[src/rtl/snow64_pipe_stage_wb_queued.sv]
// -----------------------------------------------------------------------------
// snow64_pipe_stage_wb_queued
// Queued writeback stage. Retiring EX instructions that write the LAR file are
// decoded and buffered in a DEPTH-entry FIFO. An issue FSM hands them to the
// control unit one at a time. ALU writes finish in the cycle after issue.
// Loads and stores wait for in_wr_valid. IF/ID is stalled only while the FIFO
// is full.
//
// ALU entries carry data_type 0 and int_type_size 0. The oper decode applies
// only to loads and stores.
//
// Optional feature: define SNOW64_WB_QUEUED_TIMEOUT_EN to add the
// TIMEOUT_CYCLES parameter and the sticky out_timeout output. When the timer
// expires, a load or store that is still waiting is dropped.
// -----------------------------------------------------------------------------
module snow64_pipe_stage_wb_queued #(
   parameter int DEPTH       = 4,
   parameter int DATA_WIDTH  = 64,
   parameter int ADDR_WIDTH  = 64,
   parameter int INDEX_WIDTH = 4
`ifdef SNOW64_WB_QUEUED_TIMEOUT_EN
   ,
   parameter int TIMEOUT_CYCLES = 256
`endif
) (
   input  logic                     clk,
   input  logic                     rst_n,
   input  logic                     in_ex_valid,
   input  logic [2:0]               in_ex_group,
   input  logic [3:0]               in_ex_oper,
   input  logic [INDEX_WIDTH-1:0]   in_ex_ra_index,
   input  logic [DATA_WIDTH-1:0]    in_ex_computed_data,
   input  logic [ADDR_WIDTH-1:0]    in_ex_ldst_addr,
   output logic                     out_stall,
   output logic                     out_wr_req,
   output logic [1:0]               out_wr_write_type,
   output logic [INDEX_WIDTH-1:0]   out_wr_index,
   output logic [DATA_WIDTH-1:0]    out_wr_non_ldst_data,
   output logic [ADDR_WIDTH-1:0]    out_wr_ldst_addr,
   output logic [1:0]               out_wr_data_type,
   output logic [1:0]               out_wr_int_type_size,
   input  logic                     in_wr_valid,
   output logic [$clog2(DEPTH):0]   out_count,
   output logic                     out_busy
`ifdef SNOW64_WB_QUEUED_TIMEOUT_EN
   ,
   output logic                     out_timeout
`endif
);

   localparam int PW = $clog2(DEPTH);
   localparam int CW = PW + 1;

   localparam logic [1:0] WT_ONLY_DATA = 2'd0;
   localparam logic [1:0] WT_LD        = 2'd1;
   localparam logic [1:0] WT_ST        = 2'd2;

   localparam logic [1:0] DT_UNSGN     = 2'd0;
   localparam logic [1:0] DT_BFLOAT16  = 2'd2;

   typedef enum logic [1:0] {
      ST_IDLE,
      ST_ISSUED,
      ST_WAIT_VALID
   } state_t;

   typedef struct packed {
      logic [1:0]             write_type;
      logic [INDEX_WIDTH-1:0] index;
      logic [DATA_WIDTH-1:0]  data;
      logic [ADDR_WIDTH-1:0]  addr;
      logic [1:0]             data_type;
      logic [1:0]             int_size;
   } entry_t;

   entry_t         mem [DEPTH];
   entry_t         new_entry;
   logic [PW-1:0]  wr_ptr;
   logic [PW-1:0]  rd_ptr;
   logic [CW-1:0]  count;
   state_t         state;
   logic           full;
   logic           writes_lar;
   logic           push;
   logic           pop;
   logic           timeout_hit;

   assign full       = (count == CW'(DEPTH));
   assign writes_lar = (in_ex_group == 3'd0) || (in_ex_group == 3'd2) ||
                       (in_ex_group == 3'd3);
   assign push       = in_ex_valid && writes_lar && !full;
   assign out_stall  = in_ex_valid && full;
   assign out_count  = count;
   assign out_busy   = (count != '0) || (state != ST_IDLE);

   // The head leaves the FIFO when an ALU write finishes its issue cycle,
   // when a load/store completes, or when its wait times out.
   assign pop = ((state == ST_ISSUED) && (out_wr_write_type == WT_ONLY_DATA)) ||
                ((state == ST_WAIT_VALID) && (in_wr_valid || timeout_hit));

`ifdef SNOW64_WB_QUEUED_TIMEOUT_EN
   localparam int TW = $clog2(TIMEOUT_CYCLES + 1);
   logic [TW-1:0] wait_cnt;

   assign timeout_hit = (state == ST_WAIT_VALID) && !in_wr_valid &&
                        (wait_cnt == TW'(TIMEOUT_CYCLES - 1));

   // Count cycles spent in WaitValid. out_timeout stays set until reset.
   always_ff @(posedge clk or negedge rst_n) begin
      if (!rst_n) begin
         wait_cnt    <= '0;
         out_timeout <= 1'b0;
      end else begin
         if (state == ST_WAIT_VALID) wait_cnt <= wait_cnt + 1'b1;
         else                        wait_cnt <= '0;
         if (timeout_hit) out_timeout <= 1'b1;
      end
   end
`else
   assign timeout_hit = 1'b0;
`endif

   // Decode the EX instruction into a FIFO entry.
   always_comb begin
      // NOTE: default every field first so no path leaves a variable unassigned (no latch).
      new_entry            = '0;
      new_entry.index      = in_ex_ra_index;
      new_entry.data       = in_ex_computed_data;
      new_entry.addr       = in_ex_ldst_addr;
      new_entry.write_type = WT_ONLY_DATA;
      if (in_ex_group == 3'd2 || in_ex_group == 3'd3) begin
         new_entry.write_type = (in_ex_group == 3'd2) ? WT_LD : WT_ST;
         if (in_ex_oper == 4'd8) begin
            new_entry.data_type = DT_BFLOAT16;
            new_entry.int_size  = 2'd1;
         end else if (in_ex_oper[3]) begin
            new_entry.data_type = DT_UNSGN;
            new_entry.int_size  = 2'd3;
         end else begin
            new_entry.data_type = {1'b0, in_ex_oper[0]};
            new_entry.int_size  = in_ex_oper[2:1];
         end
      end
   end

   // FIFO storage write.
   // NOTE: storage has no reset. Only the pointers and count qualify its contents.
   always_ff @(posedge clk) begin
      if (push) mem[wr_ptr] <= new_entry;
   end

   // Pointers and occupancy. Pointers wrap naturally because DEPTH is 2**PW.
   always_ff @(posedge clk or negedge rst_n) begin
      if (!rst_n) begin
         wr_ptr <= '0;
         rd_ptr <= '0;
         count  <= '0;
      end else begin
         // NOTE: state registers use non-blocking assignments only.
         if (push) wr_ptr <= wr_ptr + 1'b1;
         if (pop)  rd_ptr <= rd_ptr + 1'b1;
         case ({push, pop})
            2'b10:   count <= count + 1'b1;
            2'b01:   count <= count - 1'b1;
            default: count <= count;
         endcase
      end
   end

   // Issue FSM. Registered request pulse and output fields.
   always_ff @(posedge clk or negedge rst_n) begin
      if (!rst_n) begin
         state                <= ST_IDLE;
         out_wr_req           <= 1'b0;
         out_wr_write_type    <= '0;
         out_wr_index         <= '0;
         out_wr_non_ldst_data <= '0;
         out_wr_ldst_addr     <= '0;
         out_wr_data_type     <= '0;
         out_wr_int_type_size <= '0;
      end else begin
         out_wr_req <= 1'b0;
         case (state)
            ST_IDLE: begin
               if (count != '0) begin
                  out_wr_req           <= 1'b1;
                  out_wr_write_type    <= mem[rd_ptr].write_type;
                  out_wr_index         <= mem[rd_ptr].index;
                  out_wr_non_ldst_data <= mem[rd_ptr].data;
                  out_wr_ldst_addr     <= mem[rd_ptr].addr;
                  out_wr_data_type     <= mem[rd_ptr].data_type;
                  out_wr_int_type_size <= mem[rd_ptr].int_size;
                  state                <= ST_ISSUED;
               end
            end
            ST_ISSUED: begin
               state <= (out_wr_write_type == WT_ONLY_DATA) ? ST_IDLE : ST_WAIT_VALID;
            end
            ST_WAIT_VALID: begin
               if (in_wr_valid || timeout_hit) state <= ST_IDLE;
            end
            default: state <= ST_IDLE;
         endcase
      end
   end

endmodule
[config.mk]
export PLATFORM = asap7
export DESIGN_NAME = snow64_pipe_stage_wb_queued
export DESIGN_NICKNAME = d
export VERILOG_FILES = /design/src/rtl/snow64_pipe_stage_wb_queued.sv
export SDC_FILE = /design/constraint.sdc
export NUM_CORES = 1
export LEC_CHECK = 0
export ABC_AREA = 0
export BUFFER_PORTS_ARGS = -buffer_cell BUFx3_ASAP7_75t_R
export CAP_MARGIN = 20
export CORE_MARGIN = 1.2
export CORE_UTILIZATION = 60
export CORNER = TC
export CTS_CLUSTER_SIZE = 30
export DETAILED_ROUTE_END_ITERATION = 8
export PLACE_DENSITY = 0.82
export SYNTH_ARGS = -nofsm -noshare
export SYNTH_HDL_FRONTEND = slang
export SYNTH_SLANG_ARGS = --single-unit
[constraint.sdc]
# times in ps, capacitances in fF
create_clock -name clk -period 330 [get_ports clk]
set_input_delay 0 -clock clk [delete_from_list [all_inputs] [get_ports clk]]
set_output_delay 0 -clock clk [all_outputs]
set_load 5 [all_outputs]
Yosys cells after proc, flatten, opt, wreduce, memory -nomap -nowiden
Memories as Yosys holds them, arrays and structs flattened. A register that Yosys moved wholly into a read port is not among the register bits.
Cells that the tools add are included.

storage, ports and cells
  flip-flop bits (word level) = 10
  RAM bits = 552
  word-level logic and storage cells = 54
  memories kept = 1

memories
  memory  depth  width  rd ports  clocked after Yosys merged registers in  wr ports  line  RTL
  mem     4      138    1         1                                        1         76    entry_t mem [DEPTH];

operators by class
  add/sub/neg operators = 4
  equal/unequal tests = 10
  multiplexer cells = 14
  reductions and logical operators = 20

operators by type and width
  cell                                                  number
  2-to-1 mux 2 bit                                      5
  2-to-1 mux 4 bit                                      2
  equality test 3 x 2 -> 1 bit (second input constant)  2
  one-hot mux 2 bit (3 select lines)                    1
  one-hot mux 3 bit (2 select lines)                    1
  logical AND 1 bit                                     5
  logical OR 1 bit                                      5
  adder 2 x 1 -> 2 bit (second input constant)          2
  equality test 2 x 1 -> 1 bit (second input constant)  2
  equality test 2 bit (second input constant)           2
  equality test 4 bit (second input constant)           1
  logical NOT 2 bit                                     2
  2-to-1 mux 1 bit                                      4
  inequality test 2 bit (second input constant)         2
  AND reduction 2 bit                                   2
  nonzero test 2 bit                                    2
  adder 3 x 1 -> 3 bit (second input constant)          1
  equality test 3 bit (second input constant)           1
  logical NOT 3 bit                                     1
  2-to-1 mux 3 bit                                      1
  nonzero test 3 bit                                    1
  subtractor 3 x 1 -> 3 bit (second input constant)     1
  logical NOT 1 bit                                     2

Longest topological paths before layout
Gate-level depths: netlist (run 1).

  depth after elaboration = 7
  depth in mapped cells = 9

Least setup slack after synthesis (run 1)
No wires, ideal clock.

  path kind = reg-to-reg
  start = register count[2] (netlist: out_count[2])
  end = memory mem[3][10] (netlist bit)
  arrival = 266.4 ps
  required time = 310.0 ps
  setup slack = 43.5 ps
  cell stages (with the launch flop) = 8
  cells stage by stage = DFFASRHQNx1 INVx2 NAND2x1 AND4x1 BUFx3 BUFx3 BUFx2 AO21x1

on the way
  word-level cells in the longest chain between the ends = 5

RTL lines
  item                                    line  RTL
  start: declaration                      80    logic [CW-1:0] count;
  start signal: assignment                163   2'b10: count <= count + 1'b1;
  start signal: assignment                164   2'b01: count <= count - 1'b1;
  start signal: assignment                165   default: count <= count;
  equality test 3 bit                     88    assign full = (count == CW'(DEPTH));
  logical NOT 1 bit                       91    assign push = in_ex_valid && writes_lar && !full;
  logical AND 1 bit                       91
  2-to-1 mux 1 bit                        149   if (push) mem[wr_ptr] <= new_entry;
  2-to-1 mux 1 bit (not written as such)  149
  end: declaration                        76

No other way between the ends.

Final worst setup path (run 1)
  start = register count[1] (netlist: out_count[1])
  end = memory mem[1][52] (netlist bit)

The elaborated chain is that of the path after synthesis.

==> results.sh, run 1 <==
export IMPL_start_util_pct=60.9
export IMPL_place_inst=3863
export IMPL_fin_ws_ps=-150
export IMPL_violations="max-slew violations, negative setup slack"
export IMPL_crit_reg2reg_launch="out_count[1]"
export IMPL_dieArea_um2=885
export IMPL_ant_nets=0
export IMPL_numCtsBuffers=38
export IMPL_io_pin_count=287
export IMPL_cts_sinks=700
export IMPL_max_freq_ghz=2.08
export IMPL_max_stage_delay_ps=71
export IMPL_postSynthCellCount=3359
export IMPL_syn_avg_cell_area_um2=0.134
export IMPL_fp_dieH_um=29.7
export IMPL_die_w_um=29.7
export IMPL_worst_setup_path_start_kind="register"
export IMPL_nets=4526
export IMPL_drtIter0Drc=824
export IMPL_place_ws_ps=27.1
export IMPL_rows=100
export IMPL_drc=0
export IMPL_hpwlAfterDp_um=5270
export IMPL_cp_slowest_cell="DFFASRHQNx1"
export IMPL_period_minus_slack_ps=480
export IMPL_final_cell_mix="BUFx2, AO21x1, NOR2x1, DFFHQNx1, INVx1"
export IMPL_clockRootBuffer="BUFx8"
export IMPL_area_growth_pct=20.7
export IMPL_ys_ff_latch=700
export IMPL_fin_worst_skew_ps=10.3
export IMPL_power_density_nw_per_um2=26500
export IMPL_yosysSeqAreaShare_pct=48.4
export IMPL_route_vias_total=32400
export IMPL_yosys_warnings=1
export IMPL_min_to="out_count[1]"
export IMPL_firstDrtPassIters=4
export IMPL_reg2reg_depth=6
export IMPL_critPathKind="reg -> reg"
export IMPL_path_clk_slew_ps=17
export IMPL_crit_chain="AND2x4, NAND2x2, AND4x1, BUFx24, NOR2x1, AO21x1"
export IMPL_relSlewSlack_pct=-75.8
export IMPL_overflow=0
export IMPL_syn_area_um2=449
export IMPL_hold_start="in_ex_valid"
export IMPL_grt_usage_pct=12.9
export IMPL_yosys_cell_types_count=26
export IMPL_outcome="finished, violations left"
export IMPL_grt_max_degree=169
export IMPL_stdcell_count=4664
export IMPL_maxSlewViolCount=100
export IMPL_cp_required_ps=414
export IMPL_worstHoldPathCells=5
export IMPL_final_cell_area_um2=541
export IMPL_cts_max_level=2
export IMPL_grt_pass1_wl_um=15400
export IMPL_tightest_slew_ps=562
export IMPL_coreArea_um2=736
export IMPL_routed_wl_um=9620
export IMPL_place_port_buffers=286
export IMPL_worstPathMaxFanout=122
export IMPL_leakagePower_nw=431
export IMPL_final_hold_viol_count=0
export IMPL_grt_pass1_vias=30600
export IMPL_routedWlPerCell_um=2.06
export IMPL_cts_tree="done"
export IMPL_cp_arrival_ps=563
export IMPL_r2r_slack_ps=-150
export IMPL_place_congestion=0.536
export IMPL_hold_ws_ps=8.45
export IMPL_final_common_cell="BUFx2"
export IMPL_clk_insertion_delay_late_ps=97
export IMPL_fin_crit_sh_pct=145
export IMPL_r2r_end="mem[1][52]"
export IMPL_final_layout_size_suffix_gt1_share_pct=36.1
export IMPL_finalSetupViolCount=59
export IMPL_viasPerCell=6.96
export IMPL_hold_class="in -> reg"
export IMPL_cts_buffer_depth=3
export IMPL_peakVddDrop_v=0.0149
export IMPL_postPlaceCellArea_um2=472
export IMPL_drv_cap=0
export IMPL_n_antenna_cell=0
export IMPL_rsz0062_at_grt="true"
export IMPL_critPathCaptureType="register"
==> critical path, delay by kind of cell (launching register included) <==
family | cells | cell delay (ps)
buf+inv | 1 | 35
flops | 1 | 71
compound gates | 1 | 34
simple gates | 4 | 149
==> final cells by class <==
class | count | area, um^2
flip-flops and latches | 700 | 217
clock buffers | 56 | 14.6
repair buffers | 1084 | 89.2
fillers | 3158 | 195
well taps | 251 | 7.32
clock inverters | 14 | 1.31
multi-input cells | 1980 | 187
inverters | 431 | 19.0
tie cells | 148 | 6.47
==> metal layers <==
metal	vias to the layer above	wire length, um	global-route usage [%]
M1	12700	-	-
M2	17300	3410	29.8
M3	2119	4850	27.6
M4	283	1090	2.76
M5	2	276	2.42
M6	2	0	0
M7	-	0	0
==> cell usage after synthesis <==
cell type    number  area (um^2)
INVx1           428         18.7
NOR2x1          557         48.7
OA211x2         277         32.3
DFFHQNx1        552          161
OA21x2            2        0.204
AND4x1            8        0.816
BUFx6f           19         2.77
XNOR2x2           4        0.642
NAND2x1         142         12.4
AOI22x1           1        0.146
OR3x1             2        0.175
DFFASRHQNx1     148         56.1
BUFx12f          33         8.66
INVx2             3        0.175
AOI21x1         138         16.1
TIEHIx1           1       0.0437
NOR3x1            1        0.160
AO221x1           1        0.146
AND3x1            6        0.525
XOR2x2            2        0.321
BUFx2           155         11.3
BUFx3            36         3.15
AOI211x1          1        0.175
AND2x2          142         12.4
AO21x1          696         60.9
BUFx4f            4        0.467
==> worst max path at each step <==
| stage | startpoint | end | cells after the start |
|---|---|---|---|
| finish | out_count[1] | mem[1][52] | 6 |
| global route | out_count[1] | mem[2][3] | 8 |
| CTS | out_count[1] | mem[2][3] | 8 |
| detailed placement | out_count[1] | mem[1][95] | 6 |
| global placement | out_count[1] | mem[1][81] | 6 |
| floorplan | out_count[2] | mem[3][10] | 7 |
==> sequential cells by signal, indices dropped and copies added (netlist names) <==
| name | count |
|---|---|
| mem | 552 |
| out_count | 3 |
| out_wr_data_type | 2 |
| out_wr_index | 4 |
| out_wr_int_type_size | 2 |
| out_wr_ldst_addr | 64 |
| out_wr_non_ldst_data | 64 |
| out_wr_req | 1 |
| out_wr_write_type | 2 |
| rd_ptr | 2 |
| state | 2 |
| wr_ptr | 2 |
==> logic make-up (layout without fill, tap and decap cells) <==
kind of cell | count (synthesis) | after routing | synth area share (%)
other cells | 1 | 148 | 0.00975
compound gates | 1116 | 1116 | 24.5
xor+xnor | 6 | 6 | 0.215
flops | 700 | 700 | 48.4
buf+inv | 678 | 1585 | 10.1
simple gates | 858 | 858 | 16.8
==> repair_timing <==
| action | 4_1_cts | 5_1_grt |
|---|---|---|
| setup endpoints to repair | 0 | 45 |
| hold buffers | 724 | 0 |
| hold endpoints to repair | 699 | 0 |
| setup buffers | 0 | 7 |
==> metrics by stage <==
stage / util, % / power, mW / TNS, ps
6_report: 73.5 / 14.3 / -5869
5_1_grt: 73.5 / 14.8 / -9.75
4_1_cts: 73.4 / 14.2 / 0
3_5_place_dp: 64.1 / 12.3 / 0
3_3_place_gp: 64.1 / 12.2 / 0
2_1_floorplan: - / 11.4 / 0
==> report_power, final <==
group	switching (mW)	internal (mW)	leakage (nW)
combinational	3.17	3.45	253
sequential	1.00	4.89	155
clock	0.880	0.937	23.7
(Power assumes the default switching activity.)
==> run 2, diff against run 1 <==
--- a/config.mk
+++ b/config.mk
@@ -5,7 +5,6 @@
 export SDC_FILE = /design/constraint.sdc
 export NUM_CORES = 1
 export LEC_CHECK = 0
-export ABC_AREA = 0
 export BUFFER_PORTS_ARGS = -buffer_cell BUFx3_ASAP7_75t_R
 export CAP_MARGIN = 20
 export CORE_MARGIN = 1.2
@@ -14,6 +13,7 @@
 export CTS_CLUSTER_SIZE = 30
 export DETAILED_ROUTE_END_ITERATION = 8
 export PLACE_DENSITY = 0.82
+export RECOVER_POWER = 50
 export SYNTH_ARGS = -nofsm -noshare
 export SYNTH_HDL_FRONTEND = slang
 export SYNTH_SLANG_ARGS = --single-unit
==> run 2 against run 1 <==
Against the previous run: the run still ends with max-slew violations, negative setup slack unresolved; combinational power barely moved; final cell count did not move; power barely moved; largest power group unchanged; first-iteration DRC count fell by 4.4%; design area barely moved; critical path depth did not move; core utilization fell by 0.055 points; die area did not move; maximum frequency fell by 2.5%.
==> results.sh, run 2 (synthesis results as in run 1) <==
export IMPL_die_w_um=29.7
export IMPL_stdcell_count=4664
export IMPL_period_minus_slack_ps=492
export IMPL_cts_sinks=700
export IMPL_grt_max_degree=169
export IMPL_postPlaceCellArea_um2=472
export IMPL_hold_class="in -> reg"
export IMPL_cts_max_level=2
export IMPL_overflow=0
export IMPL_grt_usage_pct=12.9
export IMPL_r2r_slack_ps=-162
export IMPL_cp_arrival_ps=575
export IMPL_area_growth_pct=20.6
export IMPL_firstDrtPassIters=4
export IMPL_wl_m2_um=3400
export IMPL_hpwlAfterDp_um=5270
export IMPL_viasPerCell=6.96
export IMPL_place_inst=3863
export IMPL_final_cell_area_um2=541
export IMPL_critPathKind="reg -> reg"
export IMPL_rsz0062_at_grt="true"
export IMPL_routedWlPerCell_um=2.06
export IMPL_wl_m4_um=1090
export IMPL_fin_crit_sh_pct=149
export IMPL_crit_reg2reg_launch="out_count[1]"
export IMPL_tightest_slew_ps=592
export IMPL_r2r_end="mem[1][52]"
export IMPL_hold_start="in_ex_valid"
export IMPL_cts_tree="done"
export IMPL_top_register="mem"
export IMPL_place_congestion=0.536
export IMPL_ant_nets=0
export IMPL_peakVddDrop_v=0.0149
export IMPL_finalSetupViolCount=63
export IMPL_place_port_buffers=286
export IMPL_power_density_nw_per_um2=26500
export IMPL_n_antenna_cell=0
export IMPL_outcome="finished, violations left"
export IMPL_worstHoldPathCells=5
export IMPL_place_ws_ps=27.1
export IMPL_coreArea_um2=736
export IMPL_worst_setup_path_start_kind="register"
export IMPL_fp_dieH_um=29.7
export IMPL_route_vias_total=32500
export IMPL_grt_pass1_vias=30600
export IMPL_drc=0
export IMPL_relSlewSlack_pct=-84.9
export IMPL_final_common_cell="BUFx2"
export IMPL_largest_reg_flops=552
export IMPL_final_layout_size_suffix_gt1_share_pct=36.1
export IMPL_clk_insertion_delay_late_ps=95
export IMPL_violations="max-slew violations, negative setup slack"
export IMPL_leakagePower_nw=431
export IMPL_fin_ws_ps=-162
export IMPL_cp_required_ps=412
export IMPL_clockRootBuffer="BUFx8"
export IMPL_drv_cap=0
export IMPL_nets=4526
export IMPL_grt_pass1_wl_um=15400
export IMPL_rows=100
export IMPL_reg2reg_depth=6
export IMPL_maxSlewViolCount=114
export IMPL_final_hold_viol_count=0
export IMPL_fin_worst_skew_ps=9.84
export IMPL_critPathCaptureType="register"
export IMPL_final_cell_mix="BUFx2, AO21x1, NOR2x1, DFFHQNx1, INVx1"
export IMPL_min_to="out_count[1]"
export IMPL_hold_ws_ps=8.29
export IMPL_dieArea_um2=885
export IMPL_numCtsBuffers=38
export IMPL_path_clk_slew_ps=17
export IMPL_worstPathMaxFanout=122
export IMPL_reg_largest_list="mem: 552 flops, out_wr_ldst_addr: 64 flops, out_wr_non_ldst_data: 64 flops"
export IMPL_io_pin_count=287
export IMPL_drtIter0Drc=788
export IMPL_max_freq_ghz=2.03
export IMPL_routed_wl_um=9620
export IMPL_cts_buffer_depth=3
export IMPL_wl_m3_um=4850
export IMPL_start_util_pct=60.9
[run 2: changes by cell type in the layout (fill, tap and decap cells not counted)]
cell	change
BUFx6f	-4
BUFx8	-1
BUFx3	-1
BUFx2	+6
[run 2: report_power, final]
group          internal (mW)  switching, mW
Clock                  0.937          0.880
Sequential              4.89           1.00
Combinational           3.45           3.17
[run 2: worst max path at each step]
stage	slack [ps]	end	startpoint	cells after the start
5_1_grt	-10	mem[2][3]	out_count[1]	8
2_1_floorplan	44	mem[3][10]	out_count[2]	7
4_1_cts	9	mem[2][3]	out_count[1]	8
3_5_place_dp	27	mem[1][95]	out_count[1]	6
3_3_place_gp	27	mem[1][81]	out_count[1]	6
6_report	-162	mem[1][52]	out_count[1]	6
[run 2: worst max-delay path, stage by stage, from the launching register on]
cell	delay, ps
DFFASRHQNx1	71
AND2x4	31
NAND2x2	15
AND4x1	47
BUFx24	36
NOR2x1	57
AO21x1	35
[run 2: area by class of cell]
class                   instances  area (um^2)
multi-input cells            1980          187
inverters                     431         19.0
flip-flops and latches        700          217
tie cells                     148         6.47
clock buffers                  56         14.6
repair buffers               1084         88.8
clock inverters                14         1.31
well taps                     251         7.32
fillers                      3169          195
[run 2: metrics by stage]
step | total power [mW] | TNS, ps | util (%)
3_5_place_dp | 12.3 | 0 | 64.1
4_1_cts | 14.2 | 0 | 73.4
5_1_grt | 14.8 | -9.75 | 73.5
6_report | 14.3 | -6128 | 73.5
2_1_floorplan | 11.4 | 0 | -
3_3_place_gp | 12.2 | 0 | 64.1
[run 2: repair_timing]
item                                    in CTS  in global routing
hold endpoints to repair                   699                  0
endpoints found under the setup margin       0                 45
setup buffers                                0                  7
hold buffers                               724                  0
[run 2: layer usage]
layer  vias to the layer above  track usage, %  share of wire [%]
M7                           -               0                  0
M4                         284            2.76                 11
M3                        2126            27.6                 50
M5                           2            2.42                2.9
M2                       17300            29.8                 35
M6                           2               0                  0
M1                       12700               -                  -
==> run 3, diff against run 2 <==
--- a/config.mk
+++ b/config.mk
@@ -12,7 +12,7 @@
 export CORNER = TC
 export CTS_CLUSTER_SIZE = 30
 export DETAILED_ROUTE_END_ITERATION = 8
-export PLACE_DENSITY = 0.82
+export PLACE_DENSITY_LB_ADDON = 0.25
 export RECOVER_POWER = 50
 export SYNTH_ARGS = -nofsm -noshare
 export SYNTH_HDL_FRONTEND = slang
==> run 3 against run 2 <==
Against the previous run: the flow finishes with violations (negative setup slack); design area decreased by 0.31%; worst hold slack improved by 0.22 ps; clock-buffer cell count increased by 3; clock skew increased by 0.21 ps; clock power about the same; sequential share of layout area increased by 0.12 points; worst setup slack improved by 160 ps; non-clock buffer count increased by 23; critical path type unchanged; largest cell class unchanged.
==> results.sh, run 3 (synthesis results as in run 1) <==
export IMPL_rows=100
export IMPL_grt_pass1_vias=31200
export IMPL_overflow=0
export IMPL_reg_largest_list="mem: 552 flops, out_wr_ldst_addr: 64 flops, out_wr_non_ldst_data: 64 flops"
export IMPL_io_pin_count=287
export IMPL_path_clk_slew_ps=17
export IMPL_place_port_buffers=286
export IMPL_worst_setup_path_start_kind="register"
export IMPL_leakagePower_nw=427
export IMPL_routed_wl_um=9690
export IMPL_die_w_um=29.7
export IMPL_numCtsBuffers=38
export IMPL_reg2reg_depth=5
export IMPL_viasPerCell=6.95
export IMPL_final_cell_area_um2=539
export IMPL_largest_reg_flops=552
export IMPL_nets=4549
export IMPL_clockPowerShare_pct=12.8
export IMPL_drc=0
export IMPL_cts_tree="done"
export IMPL_critPathCaptureType="register"
export IMPL_cp_arrival_ps=414
export IMPL_r2r_end="out_wr_ldst_addr[45]"
export IMPL_area_growth_pct=20.3
export IMPL_coreArea_um2=736
export IMPL_top_register="mem"
export IMPL_grt_usage_pct=12.8
export IMPL_cts_buffer_depth=3
export IMPL_relSlewSlack_pct=16.8
export IMPL_max_freq_ghz=3.00
export IMPL_grt_max_degree=137
export IMPL_p_int_mw=9.17
export IMPL_clk_insertion_delay_late_ps=96
export IMPL_hold_class="in -> reg"
export IMPL_outcome="finished, violations left"
export IMPL_power_density_nw_per_um2=26400
export IMPL_power_frac_seq_pct=41.3
export IMPL_power_total_mw=14.2
export IMPL_final_layout_size_suffix_gt1_share_pct=36.2
export IMPL_route_vias_total=32600
export IMPL_hold_start="in_ex_oper[3]"
export IMPL_firstDrtPassIters=4
export IMPL_peakVddDrop_v=0.0137
export IMPL_place_congestion=0.553
export IMPL_dieArea_um2=885
export IMPL_critPathKind="reg -> reg"
export IMPL_p_switching_mw=5.06
export IMPL_wl_m4_um=964
export IMPL_start_util_pct=60.9
export IMPL_final_hold_viol_count=0
export IMPL_r2r_slack_ps=-3
export IMPL_drtIter0Drc=709
export IMPL_period_minus_slack_ps=333
export IMPL_final_cell_mix="BUFx2, AO21x1, NOR2x1, DFFHQNx1, INVx1"
export IMPL_n_antenna_cell=0
export IMPL_netSwitchingFraction_pct=35.6
export IMPL_worstHoldPathCells=6
export IMPL_cp_required_ps=411
export IMPL_worstPathMaxFanout=136
export IMPL_min_to="mem[0][0]"
export IMPL_rsz0062_at_grt="false"
export IMPL_cts_sinks=700
export IMPL_routedWlPerCell_um=2.07
export IMPL_ant_nets=0
export IMPL_fp_dieH_um=29.7
export IMPL_fin_worst_skew_ps=10.1
export IMPL_finalSetupViolCount=9
export IMPL_wl_m3_um=5080
export IMPL_postPlaceCellArea_um2=474
export IMPL_final_common_cell="BUFx2"
export IMPL_fin_crit_sh_pct=101
export IMPL_grt_pass1_wl_um=15400
export IMPL_maxSlewViolCount=0
export IMPL_clockRootBuffer="BUFx8"
export IMPL_fin_ws_ps=-3.43
export IMPL_wl_m2_um=3410
export IMPL_drv_cap=0
export IMPL_power_frac_comb_pct=45.9
export IMPL_tightest_slew_ps=266
export IMPL_crit_reg2reg_launch="rd_ptr[1]"
export IMPL_fill_cells=3277
export IMPL_place_ws_ps=25.3
export IMPL_hpwlAfterDp_um=5820
export IMPL_violations="negative setup slack"
export IMPL_cts_max_level=2
-- run 3: power by group through the flow --
stage / combinational [mW] / sequential, mW / clock (mW)
floorplan: 5.53 / 5.84 / 0
global route: 6.83 / 5.95 / 1.88
global placement: 6.31 / 5.93 / 0
CTS: 6.61 / 5.88 / 1.82
detailed placement: 6.41 / 5.96 / 0
finish: 6.53 / 5.88 / 1.82
-- run 3: worst max-delay path by stage --
stage,to,startpoint,cells past startpoint,slack [ps]
after floorplan,mem[3][10],out_count[2],7,44
after global placement,mem[1][10],out_count[1],6,30
after detailed placement,mem[1][10],out_count[1],7,25
after CTS,mem[1][37],out_count[1],7,18
after global routing,out_wr_ldst_addr[17],rd_ptr[0],7,1
final,out_wr_ldst_addr[45],rd_ptr[1],5,-3
-- run 3: cell type report --
type | instances | area [um^2] | share of cell area, %
clock buffers | 59 | 14.8 | 2.74
multi-input cells | 1980 | 186 | 34.5
repair buffers | 1107 | 87.7 | 16.3
clock inverters | 10 | 0.977 | 0.181
well taps | 251 | 7.32 | 1.36
inverters | 431 | 18.9 | 3.51
flip-flops and latches | 700 | 217 | 40.2
tie cells | 148 | 6.47 | 1.20
-- run 3: per-layer routing --
metal	GRT usage [%]	part of all wire, %	vias up
M1	-	-	12800
M2	29.0	35	17500
M3	28.7	52	2032
M4	2.20	10	257
M5	2.11	2.4	0
M6	0	0	0
M7	0	0	-
-- run 3: critical path, cell delays in order (launching register included) --
cell and delay (ps):
DFFASRHQNx1 74, BUFx24 41, OA211x2 92, INVx1 12
OA211x2 28, AOI21x1 10
-- run 3: repair_timing --
action	4_1_cts	5_1_grt
hold endpoints to repair	684	0
hold buffers	719	0
setup endpoints to repair	0	6
setup buffers	0	1
resized for setup	0	1
-- run 3: metrics by stage --
| step | utilization (%) | hold WS (ps) | setup TNS, ps | std cells |
|---|---|---|---|---|
| 2_1_floorplan | - | -21.2 | 0 | 3506 |
| 3_3_place_gp | 64.4 | 26.8 | 0 | 3897 |
| 3_5_place_dp | 64.4 | 27.0 | 0 | 3897 |
| 4_1_cts | 73.7 | 1.40 | 0 | 4685 |
| 5_1_grt | 73.3 | 3.53 | 0 | 4686 |
| 6_report | 73.3 | 8.51 | -17.6 | 4686 |
